**src/rtl/uart_tx_mmio_if.sv**
```systemverilog
// CPU-side register bus for uart_tx_mmio: address, write data/strobe and
// combinational read data back to the CPU input mux.
interface uart_tx_mmio_if;
    logic [15:0] addr;
    logic [7:0]  wdata;
    logic        we;
    logic [7:0]  rdata;

    modport master (output addr, output wdata, output we, input rdata);
    modport slave  (input addr, input wdata, input we, output rdata);
endinterface

```
**src/rtl/uart_tx_mmio.sv**
```systemverilog
// Memory-mapped 8N1 UART transmitter: DATA/STATUS/DIV_LO/DIV_HI registers,
// TX FIFO with sticky overflow, programmable bit period of DIV+1 clocks.
module uart_tx_mmio #(
    parameter logic [15:0] BASE_ADDR   = 16'hFF00,
    parameter int unsigned FIFO_DEPTH  = 8,
    parameter logic [15:0] DEFAULT_DIV = 16'd433
) (
    input  logic            clk,
    input  logic            rst,
    uart_tx_mmio_if.slave   bus,
    output logic            tx,
    output logic            irq
);
    localparam int unsigned PTR_W = (FIFO_DEPTH > 1) ? $clog2(FIFO_DEPTH) : 1;
    localparam int unsigned CNT_W = $clog2(FIFO_DEPTH + 1);

    typedef enum logic [1:0] {IDLE, START, DATA, STOP} state_t;

    state_t             state, state_next;
    logic [7:0]         mem [FIFO_DEPTH];
    logic [PTR_W-1:0]   wr_ptr, rd_ptr;
    logic [CNT_W-1:0]   count;
    logic               overflow;
    logic [15:0]        div;
    logic [15:0]        bit_cnt;
    logic [2:0]         bit_idx;
    logic [7:0]         shift;

    logic               sel;
    logic [1:0]         off;
    logic               full, empty;
    logic               push, pop, ovf_event;
    logic               wr_status, wr_div_lo, wr_div_hi;
    logic               bit_end;
    logic               busy;
    logic               tx_next;

    assign sel       = (bus.addr[15:2] == BASE_ADDR[15:2]);
    assign off       = bus.addr[1:0];
    assign full      = (count == CNT_W'(FIFO_DEPTH));
    assign empty     = (count == '0);
    assign push      = bus.we & sel & (off == 2'd0) & ~full;
    assign ovf_event = bus.we & sel & (off == 2'd0) & full;
    assign wr_status = bus.we & sel & (off == 2'd1);
    assign wr_div_lo = bus.we & sel & (off == 2'd2);
    assign wr_div_hi = bus.we & sel & (off == 2'd3);
    assign bit_end   = (bit_cnt == '0);

    always_ff @(posedge clk) begin
        if (rst) state <= IDLE;
        else     state <= state_next;
    end

    always_comb begin
        state_next = state;
        unique case (state)
            IDLE:  if (!empty) state_next = START;
            START: if (bit_end) state_next = DATA;
            DATA:  if (bit_end && bit_idx == 3'd7) state_next = STOP;
            STOP:  if (bit_end) state_next = IDLE;
            default: state_next = IDLE;
        endcase
    end

    always_comb begin
        pop     = 1'b0;
        tx_next = 1'b1;
        busy    = (state != IDLE);
        irq     = empty & (state == IDLE);
        unique case (state)
            IDLE:  pop = !empty;
            START: tx_next = 1'b0;
            DATA:  tx_next = shift[0];
            STOP:  tx_next = 1'b1;
            default: tx_next = 1'b1;
        endcase
    end

    always_ff @(posedge clk) begin
        if (push) mem[wr_ptr] <= bus.wdata;
    end

    // tx is registered from the state, so the line trails the FSM by one clock.
    always_ff @(posedge clk) begin
        if (rst) begin
            wr_ptr   <= '0;
            rd_ptr   <= '0;
            count    <= '0;
            overflow <= 1'b0;
            div      <= DEFAULT_DIV;
            bit_cnt  <= '0;
            bit_idx  <= '0;
            shift    <= '0;
            tx       <= 1'b1;
        end else begin
            tx <= tx_next;
            if (push) wr_ptr <= (wr_ptr == PTR_W'(FIFO_DEPTH - 1)) ? '0 : wr_ptr + PTR_W'(1);
            if (pop)  rd_ptr <= (rd_ptr == PTR_W'(FIFO_DEPTH - 1)) ? '0 : rd_ptr + PTR_W'(1);
            unique case ({push, pop})
                2'b10:   count <= count + CNT_W'(1);
                2'b01:   count <= count - CNT_W'(1);
                default: count <= count;
            endcase
            if (ovf_event)      overflow <= 1'b1;
            else if (wr_status) overflow <= 1'b0;
            if (wr_div_lo) div[7:0]  <= bus.wdata;
            if (wr_div_hi) div[15:8] <= bus.wdata;
            // Counter reloads from the live divisor at each bit start, so a
            // divisor write lands on the next bit boundary.
            if (pop) begin
                bit_cnt <= div;
                bit_idx <= '0;
                shift   <= mem[rd_ptr];
            end else if (busy) begin
                if (bit_end) begin
                    bit_cnt <= div;
                    if (state == DATA) begin
                        bit_idx <= bit_idx + 3'd1;
                        shift   <= {1'b0, shift[7:1]};
                    end
                end else begin
                    bit_cnt <= bit_cnt - 16'd1;
                end
            end
        end
    end

    always_comb begin
        bus.rdata = '0;
        if (sel) begin
            unique case (off)
                2'd1:    bus.rdata = {4'b0000, overflow, busy, empty, full};
                2'd2:    bus.rdata = div[7:0];
                2'd3:    bus.rdata = div[15:8];
                default: bus.rdata = '0;
            endcase
        end
    end
endmodule

```
**src/flat_wrapper.sv**
```systemverilog
// flat-port wrapper written by rule: the top's interface ports become plain ports
module uart_tx_mmio_flat 
#(
    parameter logic [15:0] BASE_ADDR   = 16'hFF00,
    parameter int unsigned FIFO_DEPTH  = 8,
    parameter logic [15:0] DEFAULT_DIV = 16'd433
)
  (clk, rst, tx, irq, bus_addr, bus_wdata, bus_we, bus_rdata);
  uart_tx_mmio_if bus_i ();
  input  logic clk;
  input  logic rst;
  output logic tx;
  output logic irq;
  input wire logic [$bits(bus_i.addr)-1:0] bus_addr;
  input wire logic [$bits(bus_i.wdata)-1:0] bus_wdata;
  input wire logic [$bits(bus_i.we)-1:0] bus_we;
  output wire logic [$bits(bus_i.rdata)-1:0] bus_rdata;
  assign bus_i.addr = bus_addr;
  assign bus_i.wdata = bus_wdata;
  assign bus_i.we = bus_we;
  assign bus_rdata = bus_i.rdata;
  uart_tx_mmio #(.BASE_ADDR(BASE_ADDR), .FIFO_DEPTH(FIFO_DEPTH), .DEFAULT_DIV(DEFAULT_DIV)) u_core (.clk(clk), .rst(rst), .bus(bus_i), .tx(tx), .irq(irq));
endmodule
```
**config.mk**
```make
export PLATFORM = ihp-sg13g2
export DESIGN_NAME = uart_tx_mmio_flat
export DESIGN_NICKNAME = d
export VERILOG_FILES = /design/src/rtl/uart_tx_mmio_if.sv /design/src/rtl/uart_tx_mmio.sv /design/src/flat_wrapper.sv
export SDC_FILE = /design/constraint.sdc
export NUM_CORES = 1
export LEC_CHECK = 0
export ABC_AREA = 1
export BUFFER_PORTS_ARGS = -buffer_cell sg13g2_buf_2
export CORE_ASPECT_RATIO = 1.1
export CORE_UTILIZATION = 55
export DETAILED_ROUTE_END_ITERATION = 7
export HOLD_SLACK_MARGIN = 0.12
export MAX_ROUTING_LAYER = Metal4
export PLACE_DENSITY = 0.74
export SYNTH_ARGS = -nofsm -noshare
export SYNTH_HDL_FRONTEND = slang
export SYNTH_SLANG_ARGS = --single-unit
```
**constraint.sdc**
```tcl
create_clock -name clk -period 3.35 [get_ports clk]
set_input_delay 0.5025 -clock clk [delete_from_list [all_inputs] [get_ports clk]]
set_output_delay 0.5025 -clock clk [all_outputs]
set_load 0.05 [all_outputs]
```
Word level (Yosys, flattened, before mapping)
Memory sizes are Yosys's and may differ from the RTL's. A register that Yosys moved wholly into a read port is not among the register bits.
Cells that the tools add are included.
- output and inout bits: 10
- register bits: 57
- word-level logic and storage cells: 85
- bits in latches: 0
- bits of input ports: 27
- bits in read-only memories: 0
- bits in writable memories: 64
- memories: 1
- magnitude comparators: 0
- muxes and demuxes: 25
- div/mod/pow operators: 0
- shift operators: 0
- reductions and logical operators: 16
- equality and inequality tests: 17
- bitwise operators: 9
- $mul: 0
- $add $sub $neg: 6
- memories (memory ; depth ; width ; rd ports ; clocked after memory_dff ; wr ports ; RTL line ; source):
    u_core.mem ; 8 ; 8 ; 1 ; 1 ; 1 ; uart_tx_mmio.sv:20 ; logic [7:0] mem [FIFO_DEPTH];
- operators by type and width (cell ; count):
    16-bit 2-to-1 mux ; 3
    8-bit 2-to-1 mux ; 5
    8-bit one-hot mux with 3 select lines ; 1
    16-bit zero test ; 1
    16-bit by 1-bit subtractor with 16-bit output (second input constant) ; 1
    14-bit equality test (second input constant) ; 1
    3-bit 2-to-1 mux ; 4
    2-bit nonzero test ; 6
    2-bit equality test (second input constant) ; 5
    3-bit by 1-bit adder with 3-bit output (second input constant) ; 3
    3-bit equality test (second input constant) ; 3
    1-bit bitwise AND ; 8
    2-bit 2-to-1 mux ; 4
    2-bit one-hot mux with 4 select lines ; 1
    4-bit one-hot mux with 2 select lines ; 1
    2-bit by 1-bit equality test with 1-bit output (second input constant) ; 3
    2-bit by 1-bit inequality test with 1-bit output (second input constant) ; 3
    3-bit AND reduction ; 2
    1-bit 2-to-1 mux ; 5
    4-bit by 1-bit adder with 4-bit output (second input constant) ; 1
    4-bit equality test (second input constant) ; 1
    2-bit zero test ; 2
    4-bit zero test ; 1
    4-bit AND reduction ; 1
    other kinds (7) ; 7

Depth between registers and ports, before layout
Gate-level depths: netlist of run 1.
- word-level depth: 6
- depth in mapped cells: 14
- depth with buffers taken out: 13

Worst setup path after synthesis of run 1
Ideal clock, no wire load.
- path type: input -> output
- from: input port bus_addr[0]
- to: output port bus_rdata[0]
- path buffers: 1
- setup slack: 1.533 ns
- data arrival time: 1.314 ns
- stages on the path: 4
- required time: 2.847 ns
- path through: buf_1 nor2_1 a22oi_1 a21oi_1
- longest elaborated chain between the ends: 3
- elaborated cells on any way between the ends: 5
- classes of those cells: eq/ne (3); mux (2)
- ends and longest elaborated chain (what ; RTL line ; source):
    start: declaration ; flat_wrapper.sv:14 ; input wire logic [$bits(bus_i.addr)-1:0] bus_addr;
    2-bit equality test / 2-bit by 1-bit equality test with 1-bit output (equally long branches) ; uart_tx_mmio.sv:131 ; unique case (off)
    8-bit one-hot mux with 3 select lines (*) ; uart_tx_mmio.sv:131 ;
    8-bit 2-to-1 mux (*) ; uart_tx_mmio.sv:130 ; if (sel) begin
    end: declaration ; flat_wrapper.sv:17 ; output wire logic [$bits(bus_i.rdata)-1:0] bus_rdata;
Every way passes the cells marked *; elsewhere a longest branch is shown, timed or not.

Final worst setup path of run 1
- from: register u_core.bit_cnt[0]
- to: register u_core.bit_cnt[7]
- longest elaborated chain between the ends: 4
- elaborated cells on any way between the ends: 5
- classes of those cells: add/sub (1); mux (3); reduce/logical (1)
- ends and longest elaborated chain (what ; RTL line ; source):
    start: declaration ; uart_tx_mmio.sv:25 ; logic [15:0] bit_cnt;
    start signal: assignment ; uart_tx_mmio.sv:111 ; bit_cnt <= div;
    start signal: assignment ; uart_tx_mmio.sv:116 ; bit_cnt <= div;
    start signal: assignment ; uart_tx_mmio.sv:122 ; bit_cnt <= bit_cnt - 16'd1;
    16-bit by 1-bit subtractor with 16-bit output / 16-bit zero test (equally long branches) ; uart_tx_mmio.sv:122, uart_tx_mmio.sv:47 ;
    16-bit 2-to-1 mux (*) ; uart_tx_mmio.sv:115 ; if (bit_end) begin
    16-bit 2-to-1 mux (*) ; uart_tx_mmio.sv:114 ; end else if (busy) begin
    16-bit 2-to-1 mux (*) ; uart_tx_mmio.sv:110 ; if (pop) begin
Every way passes the cells marked *; elsewhere a longest branch is shown, timed or not. The select of a mux whose other input is x is not followed.
A chain may end at the register's enable or synchronous reset.

==> run_results.csv, run 1 <==
group,metric,value,unit
outcome,outcome,"complete, but fails checks",
outcome,violations,"fanout limit",
layout,syn2layout_area_growth,24.9,%
floorplan,dieArea,0.0322,mm2
floorplan,io_pins,37,
setup_path,r2r_start,"u_core.bit_cnt[0]",
setup_path,start_kind,"flip-flop",
synthesis,ys_seq_area_frac,0.529,
layout,final_cell_area,0.0143,mm2
setup_path,critPathMostFrequentCell,"nand3_1",
clock_tree,cts_buffer_depth,3,
hold_path,worstHoldStart,"u_core.mem[7][2]",
detailed_routing,wl,21.3,mm
global_route,grt.total_usage,0.129,
sta,slew_headroom,0.887,
hold_path,min_path_type,"reg2reg",
power_and_ir_drop,ir_drop,0.00499,V
setup_path,path_cells,"nor2_2 -> nand3_1 -> nor3_2 -> nand3_1 -> nor3_2 -> nand3_1 -> nor3_2 -> nand3_1 -> nand2_2 -> buf_1 -> inv_2 -> nor2_1 -> nor2_1 -> nor2_1",
power_and_ir_drop,p_comb_frac,0.181,
setup_path,critPathMaxFanout,8,
detailed_routing,metal4_length,762,um
detailed_routing,first_pass_iters,4,
global_route,grt_pass1_vias,5682,
placement,placed_area,0.0128,mm2
power_and_ir_drop,clock_power_share,0.382,
power_and_ir_drop,p_seq_frac,0.437,
power_and_ir_drop,switchingPower,1.23,mW
layout,nets,1022,
power_and_ir_drop,p_sw_frac,0.238,
setup_path,setup.worst_path.class,"reg2reg",
clock_tree,clock_latency,0.37,ns
detailed_routing,ant_nets,0,
detailed_routing,vias,5618,
clock_tree,clk_pin_slew_worst_paths,0.02,ns
layout,nFillCells,955,
layout,multi_input_area,0.00468,mm2
power_and_ir_drop,power_density,360,mW/mm2
layout,n_antenna_cell,0,
floorplan,taps,0,
floorplan,initial_core_util,0.567,
clock_tree,cts-buffers-inserted,49,
sta,setup_viol,0,
setup_path,critPathCaptureType,"flip-flop",
global_route,grt_max_degree,17,
job,max_cap_violations,0,
floorplan,num_rows,39,
detailed_routing,drc,0,
sta,drv_fanout,1,
sta,hold_viol,0,
clock_tree,cts.sinks,124,
sta,fin_crit_sh,0.760,
detailed_routing,route.metal3.wl,8.22,mm
sta,setup_tns,0,ns
setup_path,crit_path_start,"u_core.bit_cnt[0]",
clock_tree,cts_root_buffer,"buf_8",
synthesis,ys_warn_count,1,
placement,portBuffers,36,
detailed_routing,drt-vias-per-instance,5.63,
global_route,grt_pass1_wl,34.8,mm
setup_path,critPathRequiredTime,3.59,ns
clock_tree,cts_tree,"built",
clock_tree,cts_resized,0,
synthesis,ys_seq_elements,124,
sta,hold_slack,0.287,ns
global_route,grt-ovfl-total,0,
sta,worstMarginPinSlew,0.283,ns
floorplan,die_w,173,um
placement,gp_congestion,0.549,
floorplan,core,0.0202,mm2
synthesis,synth_cell_type_count,28,
sta,fmax,393,MHz
setup_path,max_stage_delay,0.29,ns
floorplan,die_h,187,um
power_and_ir_drop,p_leak,459,nW
synthesis,syn_avg_cell_area,15.1,um2
sta,slew_violations,0,
clock_tree,cts_setup_buffers,0,
clock_tree,cts_max_level,5,
sta,finClkSkew,0.00730,ns
layout,seq_area,0.00607,mm2
placement,dpl.hpwl,16.2,mm
sta,period_needed,2.55,ns
sta,grt_setup_unrepaired,"false",
setup_path,worst_path_max_delay_cell,"nand3_1",
detailed_routing,drt_iter0_drc,354,
clock_tree,cts.hold.buffers_added,0,
global_route,antenna_found_initial,0,
synthesis,syn_area,0.0115,mm2
synthesis,synthCells,762,
setup_path,arrival,2.78,ns
layout,drive_above_1_share,0.102,
detailed_routing,post_drt_wl_per_cell,21.4,um
power_and_ir_drop,cell_internal_pwr,3.93,mW
detailed_routing,wl_metal2,12.3,mm
-- layout make-up --
type | count | area share
Clock inverter | 4 | 0.00152
Inverter | 68 | 0.0263
Multi-Input combinational cell | 530 | 0.326
Clock buffer | 49 | 0.105
Timing Repair Buffer | 98 | 0.0542
Tie cell | 124 | 0.0628
Sequential cell | 124 | 0.424
-- cells in the mapped netlist --
cell	number	area share
tiehi	1	0.00063
xnor2_1	8	0.010
buf_4	3	0.0038
and3_1	2	0.0022
inv_4	1	0.00095
buf_8	2	0.0041
nor4_1	1	0.00095
nand2_2	11	0.010
nor2b_1	20	0.016
dfrbpq_1	124	0.53
mux2_1	7	0.011
nor2_2	1	0.00095
inv_1	66	0.031
o21ai_1	142	0.11
nand4_1	3	0.0028
nand3b_1	1	0.0011
nor2_1	65	0.041
buf_2	1	0.00079
xor2_1	2	0.0025
inv_2	1	0.00063
a21oi_1	72	0.057
nor3_1	9	0.0071
nor3_2	3	0.0043
buf_1	33	0.021
nand3_1	30	0.024
a22oi_1	15	0.014
nand2b_1	17	0.013
nand2_1	121	0.077
-- worst max-delay path: cells and delay by family, from the launching register on --
family / cells / cell delay [ns]
and+or+nand+nor: 12 / 1.89
buffers and inverters: 2 / 0.33
DFF: 1 / 0.21
-- registers in the layout, summed over array words and instances (netlist names), named ones only --
register,count
u_core.mem,64
u_core.bit_cnt,16
u_core.div,16
u_core.shift,8
u_core.count,4
u_core.bit_idx,3
u_core.rd_ptr,3
u_core.wr_ptr,3
u_core.state,2
u_core.overflow,1
u_core.tx,1
-- logic make-up after synthesis --
| group | after synthesis | share of synthesized area |
|---|---|---|
| AO/OA/AOI/OAI | 229 | 0.183 |
| XOR/XNOR | 10 | 0.0126 |
| buffers and inverters | 107 | 0.0625 |
| flip-flops | 124 | 0.529 |
| multiplexers | 7 | 0.0111 |
| other | 1 | 0.000632 |
| AND/OR/NAND/NOR | 284 | 0.200 |
-- final timing paths --
path	slack, ns	end	cells past startpoint
setup / recovery	0.80	u_core.bit_cnt[7]	14
hold / removal	0.29	u_core.mem[7][2]	2
setup reg to reg	0.80	u_core.bit_cnt[7]	14
hold reg to reg	0.29	u_core.mem[7][2]	2
-- cells in the final DEF, fill, tap and decap left out --
| master | n |
|---|---|
| xor2_1 | 2 |
| and3_1 | 2 |
| inv_1 | 70 |
| nor2b_1 | 20 |
| a22oi_1 | 15 |
| nand2_1 | 121 |
| nand3b_1 | 1 |
| nor3_2 | 3 |
| buf_1 | 62 |
| nand2b_1 | 17 |
| a21oi_1 | 72 |
| nand4_1 | 3 |
| inv_4 | 1 |
| mux2_1 | 7 |
| nand3_1 | 30 |
| o21ai_1 | 142 |
| buf_16 | 16 |
| nor3_1 | 9 |
| nand2_2 | 11 |
| nor4_1 | 1 |
| nor2_1 | 65 |
| tiehi | 124 |
| xnor2_1 | 8 |
| buf_2 | 36 |
| inv_2 | 1 |
| nor2_2 | 1 |
| buf_8 | 33 |
| dfrbpq_1 | 124 |
-- per-layer routing --
metal   vias to the layer above  share of wire  GRT usage
Metal1                     2973              -          -
Metal2                     2532           0.58      0.253
Metal3                      113           0.39      0.130
Metal4                        0          0.036    0.00379
Metal5                        -              0          -
-- power by group through the flow --
stage / Sequential (mW) / Combinational [mW] / Clock, mW
floorplan: 2.26 / 0.740 / 0
global placement: 2.27 / 0.891 / 0
detailed placement: 2.27 / 0.919 / 0
CTS: 2.26 / 0.930 / 1.98
global route: 2.27 / 1.06 / 2.06
finish: 2.26 / 0.933 / 1.97
-- through the flow --
step	cells	setup WS [ns]	utilization	power (mW)
floorplan	885	1.53	-	3.00
global placement	944	1.02	0.633	3.16
detailed placement	944	0.845	0.633	3.19
CTS	997	0.804	0.708	5.17
global route	997	0.551	0.708	5.38
finish	997	0.804	0.708	5.16
Power figures use the tool's default switching activity.
==> run 2: changes to the inputs <==
- ABC_AREA: 1 -> 0
- PLACE_DENSITY: 0.74 -> 0.73
- clock period: 3.35 -> 2.6 ns (I/O delays scaled with it)
==> run 2 against run 1 <==
Against the previous run: the flow still finishes with violations (fanout limit); via count shrank 13%; clock skew is 0.0029 ns higher; count of clock-buffer cells in the layout unchanged; register-to-register slack hardly changed; largest cell class unchanged; total power up 28%; area after synthesis increased by 2.2%; flip-flop and latch count unchanged.
==> run_results.csv, run 2 <==
group,metric,value,unit
outcome,outcome,"complete, but fails checks",
outcome,violations,"fanout limit",
setup_path,arrival,1.57,ns
setup_path,worst_path_max_delay_cell,"nand3_1",
layout,seq_area,0.00607,mm2
layout,regMostFlops,"u_core.mem",
power_and_ir_drop,cell_internal_pwr,5.13,mW
power_and_ir_drop,p_seq_frac,0.436,
clock_tree,cts_root_buffer,"buf_8",
synthesis,synth_area_leader_cell,"dfrbpq_1",
setup_path,critPathRequiredTime,2.21,ns
job,max_cap_violations,0,
power_and_ir_drop,p_comb_frac,0.180,
sta,hold_slack,0.251,ns
sta,fmax,511,MHz
clock_tree,clk_pin_slew_worst_paths,0.02,ns
placement,gp_congestion,0.569,
layout,final_cell_mix,"124 x dfrbpq_1, 124 x tiehi, 101 x mux2_1, 54 x nor2_1, 47 x buf_1",
clock_tree,cts_buffer_depth,3,
sta,setup_tns,0,ns
floorplan,taps,0,
detailed_routing,metal4_length,805,um
setup_path,critPathMaxFanout,7,
setup_path,rr_worst_depth,6,
setup_path,critPathCaptureType,"primary output",
layout,syn2layout_area_growth,22.5,%
power_and_ir_drop,power_density,462,mW/mm2
sta,grt_setup_unrepaired,"false",
detailed_routing,post_drt_wl_per_cell,26.4,um
placement,place_ws,0.696,ns
sta,postLayoutSetupSlackWorst,0.642,ns
clock_tree,cts_resized,0,
setup_path,crit_path_start,"bus_addr[12]",
layout,multi_input_area,0.00503,mm2
global_route,grt.total_usage,0.123,
setup_path,r2r_start,"u_core.bit_cnt[2]",
sta,slew_violations,0,
clock_tree,clock_latency,0.37,ns
clock_tree,cts.hold.buffers_added,0,
detailed_routing,drc,0,
detailed_routing,wl,21.0,mm
sta,fin_crit_sh,0.753,
synthesis,yosys-top-cells-area,"dfrbpq_1 52%, mux2_1 16%, mux4_1 5.2%, nor2_1 3.3%, o21ai_1 3.3%",
clock_tree,cts_tree,"built",
floorplan,die_w,174,um
setup_path,max_stage_delay,0.39,ns
detailed_routing,drt-vias-per-instance,6.13,
global_route,grt_max_degree,17,
sta,worstMarginPinSlew,0.544,ns
detailed_routing,drt_iter0_drc,282,
floorplan,initial_core_util,0.559,
floorplan,dieArea,0.0328,mm2
setup_path,critPathMostFrequentCell,"buf_2",
global_route,grt_pass1_wl,33.4,mm
synthesis,syn_avg_cell_area,20.0,um2
synthesis,synth_ff_type,"dfrbpq_1",
hold_path,min_path_type,"in2reg",
placement,dpl.hpwl,15.5,mm
synthesis,synth_cell_type_count,32,
power_and_ir_drop,ir_drop,0.00640,V
floorplan,core,0.0210,mm2
clock_tree,cts-buffers-inserted,49,
setup_path,reg2reg_slack,0.79,ns
floorplan,die_h,188,um
power_and_ir_drop,p_sw_frac,0.226,
power_and_ir_drop,switchingPower,1.49,mW
floorplan,num_rows,40,
power_and_ir_drop,p_leak,516,nW
synthesis,ys_warn_count,1,
detailed_routing,ant_nets,0,
floorplan,io_pins,37,
synthesis,synth_commonest_cells,"124 x dfrbpq_1, 101 x mux2_1, 54 x nor2_1",
detailed_routing,wl_metal2,12.0,mm
setup_path,setup.worst_path.class,"in2out",
sta,hold_viol,0,
synthesis,ys_seq_area_frac,0.518,
synthesis,syn_area,0.0117,mm2
clock_tree,cts_setup_buffers,0,
synthesis,synth.most_common_cell,"dfrbpq_1",
detailed_routing,route.metal3.wl,8.18,mm
clock_tree,cts_max_level,5,
setup_path,start_kind,"primary input",
setup_path,crit_path_end,"bus_rdata[5]",
placement,dp.cells,741,
layout,largest_reg_flops,64,
sta,period_needed,1.96,ns
sta,setup_viol,0,
setup_path,path_cells,"buf_2 -> nand4_1 -> nor4_2 -> nand3_1 -> nor2_1 -> buf_2",
synthesis,ys_seq_elements,124,
sta,finClkSkew,0.0102,ns
layout,nets,819,
layout,reg.largest.list,"u_core.mem: 64 flops, u_core.bit_cnt: 16 flops, u_core.div: 16 flops",
global_route,grt_pass1_vias,4982,
detailed_routing,vias,4867,
layout,nFillCells,932,
layout,drive_above_1_share,0.117,
detailed_routing,first_pass_iters,4,
global_route,grt-ovfl-total,0,
layout,finalNonFillerCells,794,
global_route,antenna_found_initial,0,
synthesis,netlist.area_leader.share,0.518,
layout,n_antenna_cell,0,
setup_path,r2r-end,"u_core.shift[5]",
clock_tree,cts.sinks,124,
sta,drv_fanout,1,
power_and_ir_drop,clock_power_share,0.384,
placement,portBuffers,36,
synthesis,synthCells,587,
sta,slew_headroom,0.783,
[run 2: kinds of logic (layout without fill, tap and decap cells)]
family | after synthesis | in the layout | synth area share
muxes | 117 | 117 | 0.208
other | 1 | 124 | 0.000619
and+or+nand+nor | 171 | 171 | 0.135
xor gates and xnor gates | 12 | 12 | 0.0149
AOI/OAI and AO/OA | 82 | 82 | 0.0712
DFF | 124 | 124 | 0.518
buffers and inverters | 80 | 164 | 0.0520
[run 2: cell type report]
type / count / area share
repair buffers: 84 / 0.0471
inverters: 27 / 0.0104
clock buffers: 49 / 0.105
multi-input cells: 382 / 0.350
clock inverters: 4 / 0.00152
flip-flops and latches: 124 / 0.423
tie cells: 124 / 0.0627
[run 2: per-stage QoR]
| stage | util | power (mW) | area, um2 |
|---|---|---|---|
| after floorplan | - | 3.83 | 12600 |
| after global placement | 0.612 | 4.04 | 12800 |
| after detailed placement | 0.612 | 4.08 | 12800 |
| after CTS | 0.685 | 6.63 | 14400 |
| after global routing | 0.685 | 6.87 | 14400 |
| final | 0.685 | 6.63 | 14400 |
[run 2: worst max-delay path: cells and delay by family]
family,cells,cell delay (ns)
buf+inv,2,0.23
simple gates,4,0.95
[run 2: worst min-delay path by stage]
stage | start | endpoint | slack [ns] | cells past startpoint
after floorplan | u_core.bit_cnt[8] | u_core.bit_cnt[8] | 0.27 | 2
after global placement | u_core.bit_cnt[8] | u_core.bit_cnt[8] | 0.28 | 2
after detailed placement | u_core.bit_cnt[8] | u_core.bit_cnt[8] | 0.30 | 2
after CTS | bus_wdata[6] | u_core.mem[7][6] | 0.24 | 2
after global routing | bus_wdata[6] | u_core.mem[7][6] | 0.24 | 2
final | bus_wdata[6] | u_core.mem[7][6] | 0.25 | 2
[run 2: per-layer routing]
layer | global-route usage | vias to the layer above | part of all wire
Metal1 | - | 2483 | -
Metal2 | 0.249 | 2230 | 0.57
Metal3 | 0.121 | 154 | 0.39
Metal4 | 0 | 0 | 0.038
Metal5 | - | - | 0
[run 2: power by group through the flow]
stage / Combinational [mW] / Sequential (mW) / Clock, mW
final: 1.19 / 2.89 / 2.54
after global routing: 1.31 / 2.91 / 2.66
after CTS: 1.18 / 2.89 / 2.56
after detailed placement: 1.17 / 2.91 / 0
after global placement: 1.14 / 2.91 / 0
after floorplan: 0.963 / 2.86 / 0
==> run 3: changes to the inputs <==
- ABC_AREA: 0 -> 1
- CORE_UTILIZATION: 55 -> 54
- PLACE_DENSITY: 0.73 -> 0.75
- clock period: 2.6 -> 1.6 ns (I/O delays scaled with it)
==> run 3 against run 2 <==
Against the previous run: the run ends with fanout limit, setup timing unresolved; sequential share of layout area fell by 2.9 points; clock skew fell by 0.0046 ns; utilization rose by 5.1 points; hold slack got worse by 0.11 ns; cell count rose by 34%; highest routed layer unchanged.
==> run_results.csv, run 3 (synthesis results as in run 1) <==
group,metric,value,unit
sta,postLayoutSetupSlackWorst,-0.151,ns
clock_tree,cts_tree,"built",
clock_tree,cts_root_buffer,"buf_8",
detailed_routing,post_drt_wl_per_cell,22.1,um
detailed_routing,drt_iter0_drc,392,
global_route,grt.total_usage,0.132,
setup_path,arrival,1.99,ns
setup_path,critPathRequiredTime,1.84,ns
floorplan,die_w,174,um
sta,setup_tns,-2.49,ns
placement,dpl.hpwl,17.1,mm
sta,hold_slack,0.140,ns
layout,final_common_cell,"o21ai_1",
global_route,grt-ovfl-total,0,
sta,drv_fanout,1,
detailed_routing,drt-vias-per-instance,5.69,
power_and_ir_drop,fin_total_pwr,11.6,mW
power_and_ir_drop,power_density,750,mW/mm2
floorplan,initial_core_util,0.547,
clock_tree,clk_pin_slew_worst_paths,0.02,ns
setup_path,rr_worst_depth,15,
placement,portBuffers,36,
setup_path,setup.worst_path.class,"reg2reg",
layout,largest_reg_flops,64,
hold_path,hold_path_end,"u_core.mem[5][3]",
detailed_routing,drc,0,
detailed_routing,wl,23.5,mm
sta,worstMarginPinSlew,0.340,ns
floorplan,io_pins,37,
floorplan,dieArea,0.0327,mm2
power_and_ir_drop,ir_drop,0.0427,V
floorplan,core,0.0210,mm2
placement,placed_area,0.0134,mm2
sta,fmax,571,MHz
floorplan,taps,0,
sta,hold_viol,0,
outcome,outcome,"complete, but fails checks",
sta,setup_viol,26,
global_route,grt_pass1_wl,36.3,mm
clock_tree,cts-buffers-inserted,49,
sta,finClkSkew,0.00560,ns
setup_path,reg2reg_slack,-0.15,ns
setup_path,r2r_start,"u_core.bit_cnt[0]",
outcome,violations,"fanout limit, setup timing",
detailed_routing,ant_nets,0,
detailed_routing,first_pass_iters,5,
layout,final_cell_mix,"142 x o21ai_1, 124 x tiehi, 122 x dfrbpq_1, 109 x nand2_1, 73 x buf_1",
global_route,grt_max_degree,17,
layout,nets,1086,
sta,slew_violations,0,
setup_path,critPathMaxFanout,4,
layout,reg.largest.list,"u_core.mem: 64 flops, u_core.bit_cnt: 16 flops, u_core.div: 16 flops",
hold_path,min_path_type,"in2reg",
layout,syn2layout_area_growth,34.5,%
clock_tree,cts_buffer_depth,3,
setup_path,critPathCaptureType,"flip-flop",
setup_path,r2r-end,"u_core.bit_cnt[3]",
detailed_routing,wl_metal2,13.2,mm
power_and_ir_drop,p_leak,467,nW
job,max_cap_violations,0,
sta,period_needed,1.75,ns
detailed_routing,metal4_length,1.29,mm
setup_path,crit_path_start,"u_core.bit_cnt[0]",
detailed_routing,vias,6033,
layout,n_antenna_cell,0,
layout,regMostFlops,"u_core.mem",
global_route,antenna_found_initial,0,
sta,slew_headroom,0.864,
layout,nFillCells,895,
floorplan,die_h,188,um
placement,place_ws,-0.155,ns
floorplan,num_rows,40,
detailed_routing,highest_layer,"Metal4",
hold_path,hold_depth,3,
global_route,grt_pass1_vias,5832,
clock_tree,cts_max_level,5,
clock_tree,cts.sinks,124,
layout,drive_above_1_share,0.176,
setup_path,start_kind,"flip-flop",
sta,fin_crit_sh,1.09,
sta,grt_setup_unrepaired,"true",
layout,final_cell_area,0.0154,mm2
placement,gp_congestion,0.684,
hold_path,worstHoldStart,"bus_wdata[3]",
detailed_routing,route.metal3.wl,9.02,mm
clock_tree,clock_latency,0.37,ns
## run 3: changes by cell type in the layout (fill, tap and decap cells not counted), sizes merged, moves of 12 or more
cell | previous run | this run
buf | 133 | 205
mux2 | 101 | 7
nand2b | 5 | 17
nand3 | 9 | 30
nor2 | 54 | 66
a221oi | 12 | 0
nand2 | 24 | 132
and2 | 22 | 0
o21ai | 43 | 142
a21oi | 17 | 72
mux4 | 16 | 0
inv | 31 | 72
## run 3: routing by layer
metal   up-vias  GRT usage
Metal1     3104          -
Metal2     2712      0.261
Metal3      217      0.132
Metal4        0    0.00234
Metal5        -          -
## run 3: power breakdown
part	switching (mW)	total, mW	internal, mW
combinational	1.56	2.71	1.15
sequential	0.128	4.72	4.59
clock	1.17	4.14	2.96
## run 3: cell type report
class                   count  area [um2]  area share
clock buffers              49        1500      0.0974
clock inverters             4        21.8     0.00141
inverters                  68         385      0.0249
multi-input cells         530        4810       0.312
flip-flops and latches    124        6080       0.394
tie cells                 124         900      0.0583
repair buffers            162        1740       0.113
## run 3: worst max-delay path, cell delays in order, from the launching register on
cell      delay, ns
dfrbpq_2       0.18
nor2_2         0.06
nand3_1        0.13
nor3_2         0.11
nand3_1        0.14
nor3_2         0.12
nand3_1        0.14
nor3_2         0.11
nand3_1        0.10
buf_4          0.10
nand2_2        0.06
buf_1          0.09
buf_2          0.08
nand2_2        0.05
nor2b_2        0.09
nor2_2         0.06
## run 3: what timing repair did
| item | 4_1_cts | 5_1_grt |
|---|---|---|
| gates resized for setup | 14 | 38 |
| endpoints found under the setup margin | 31 | 36 |
| setup buffers | 6 | 15 |
| hold endpoints to repair | 12 | 0 |
| hold buffers | 6 | 0 |
| pin swaps | 1 | 8 |
## run 3: stage by stage
step / util / instances
2_1_floorplan: - / 885
5_1_grt: 0.736 / 1061
3_5_place_dp: 0.640 / 983
3_3_place_gp: 0.640 / 983
6_report: 0.736 / 1061
4_1_cts: 0.722 / 1047
## run 3: worst max path at each step
stage / cells past startpoint / end / slack (ns)
after floorplan: 14 / u_core.bit_cnt[10] / -0.20
after global placement: 13 / u_core.mem[7][7] / -0.08
after detailed placement: 13 / u_core.count[2] / -0.16
after CTS: 15 / u_core.state[1] / -0.10
after global routing: 15 / u_core.bit_cnt[3] / -0.34
final: 15 / u_core.bit_cnt[3] / -0.15
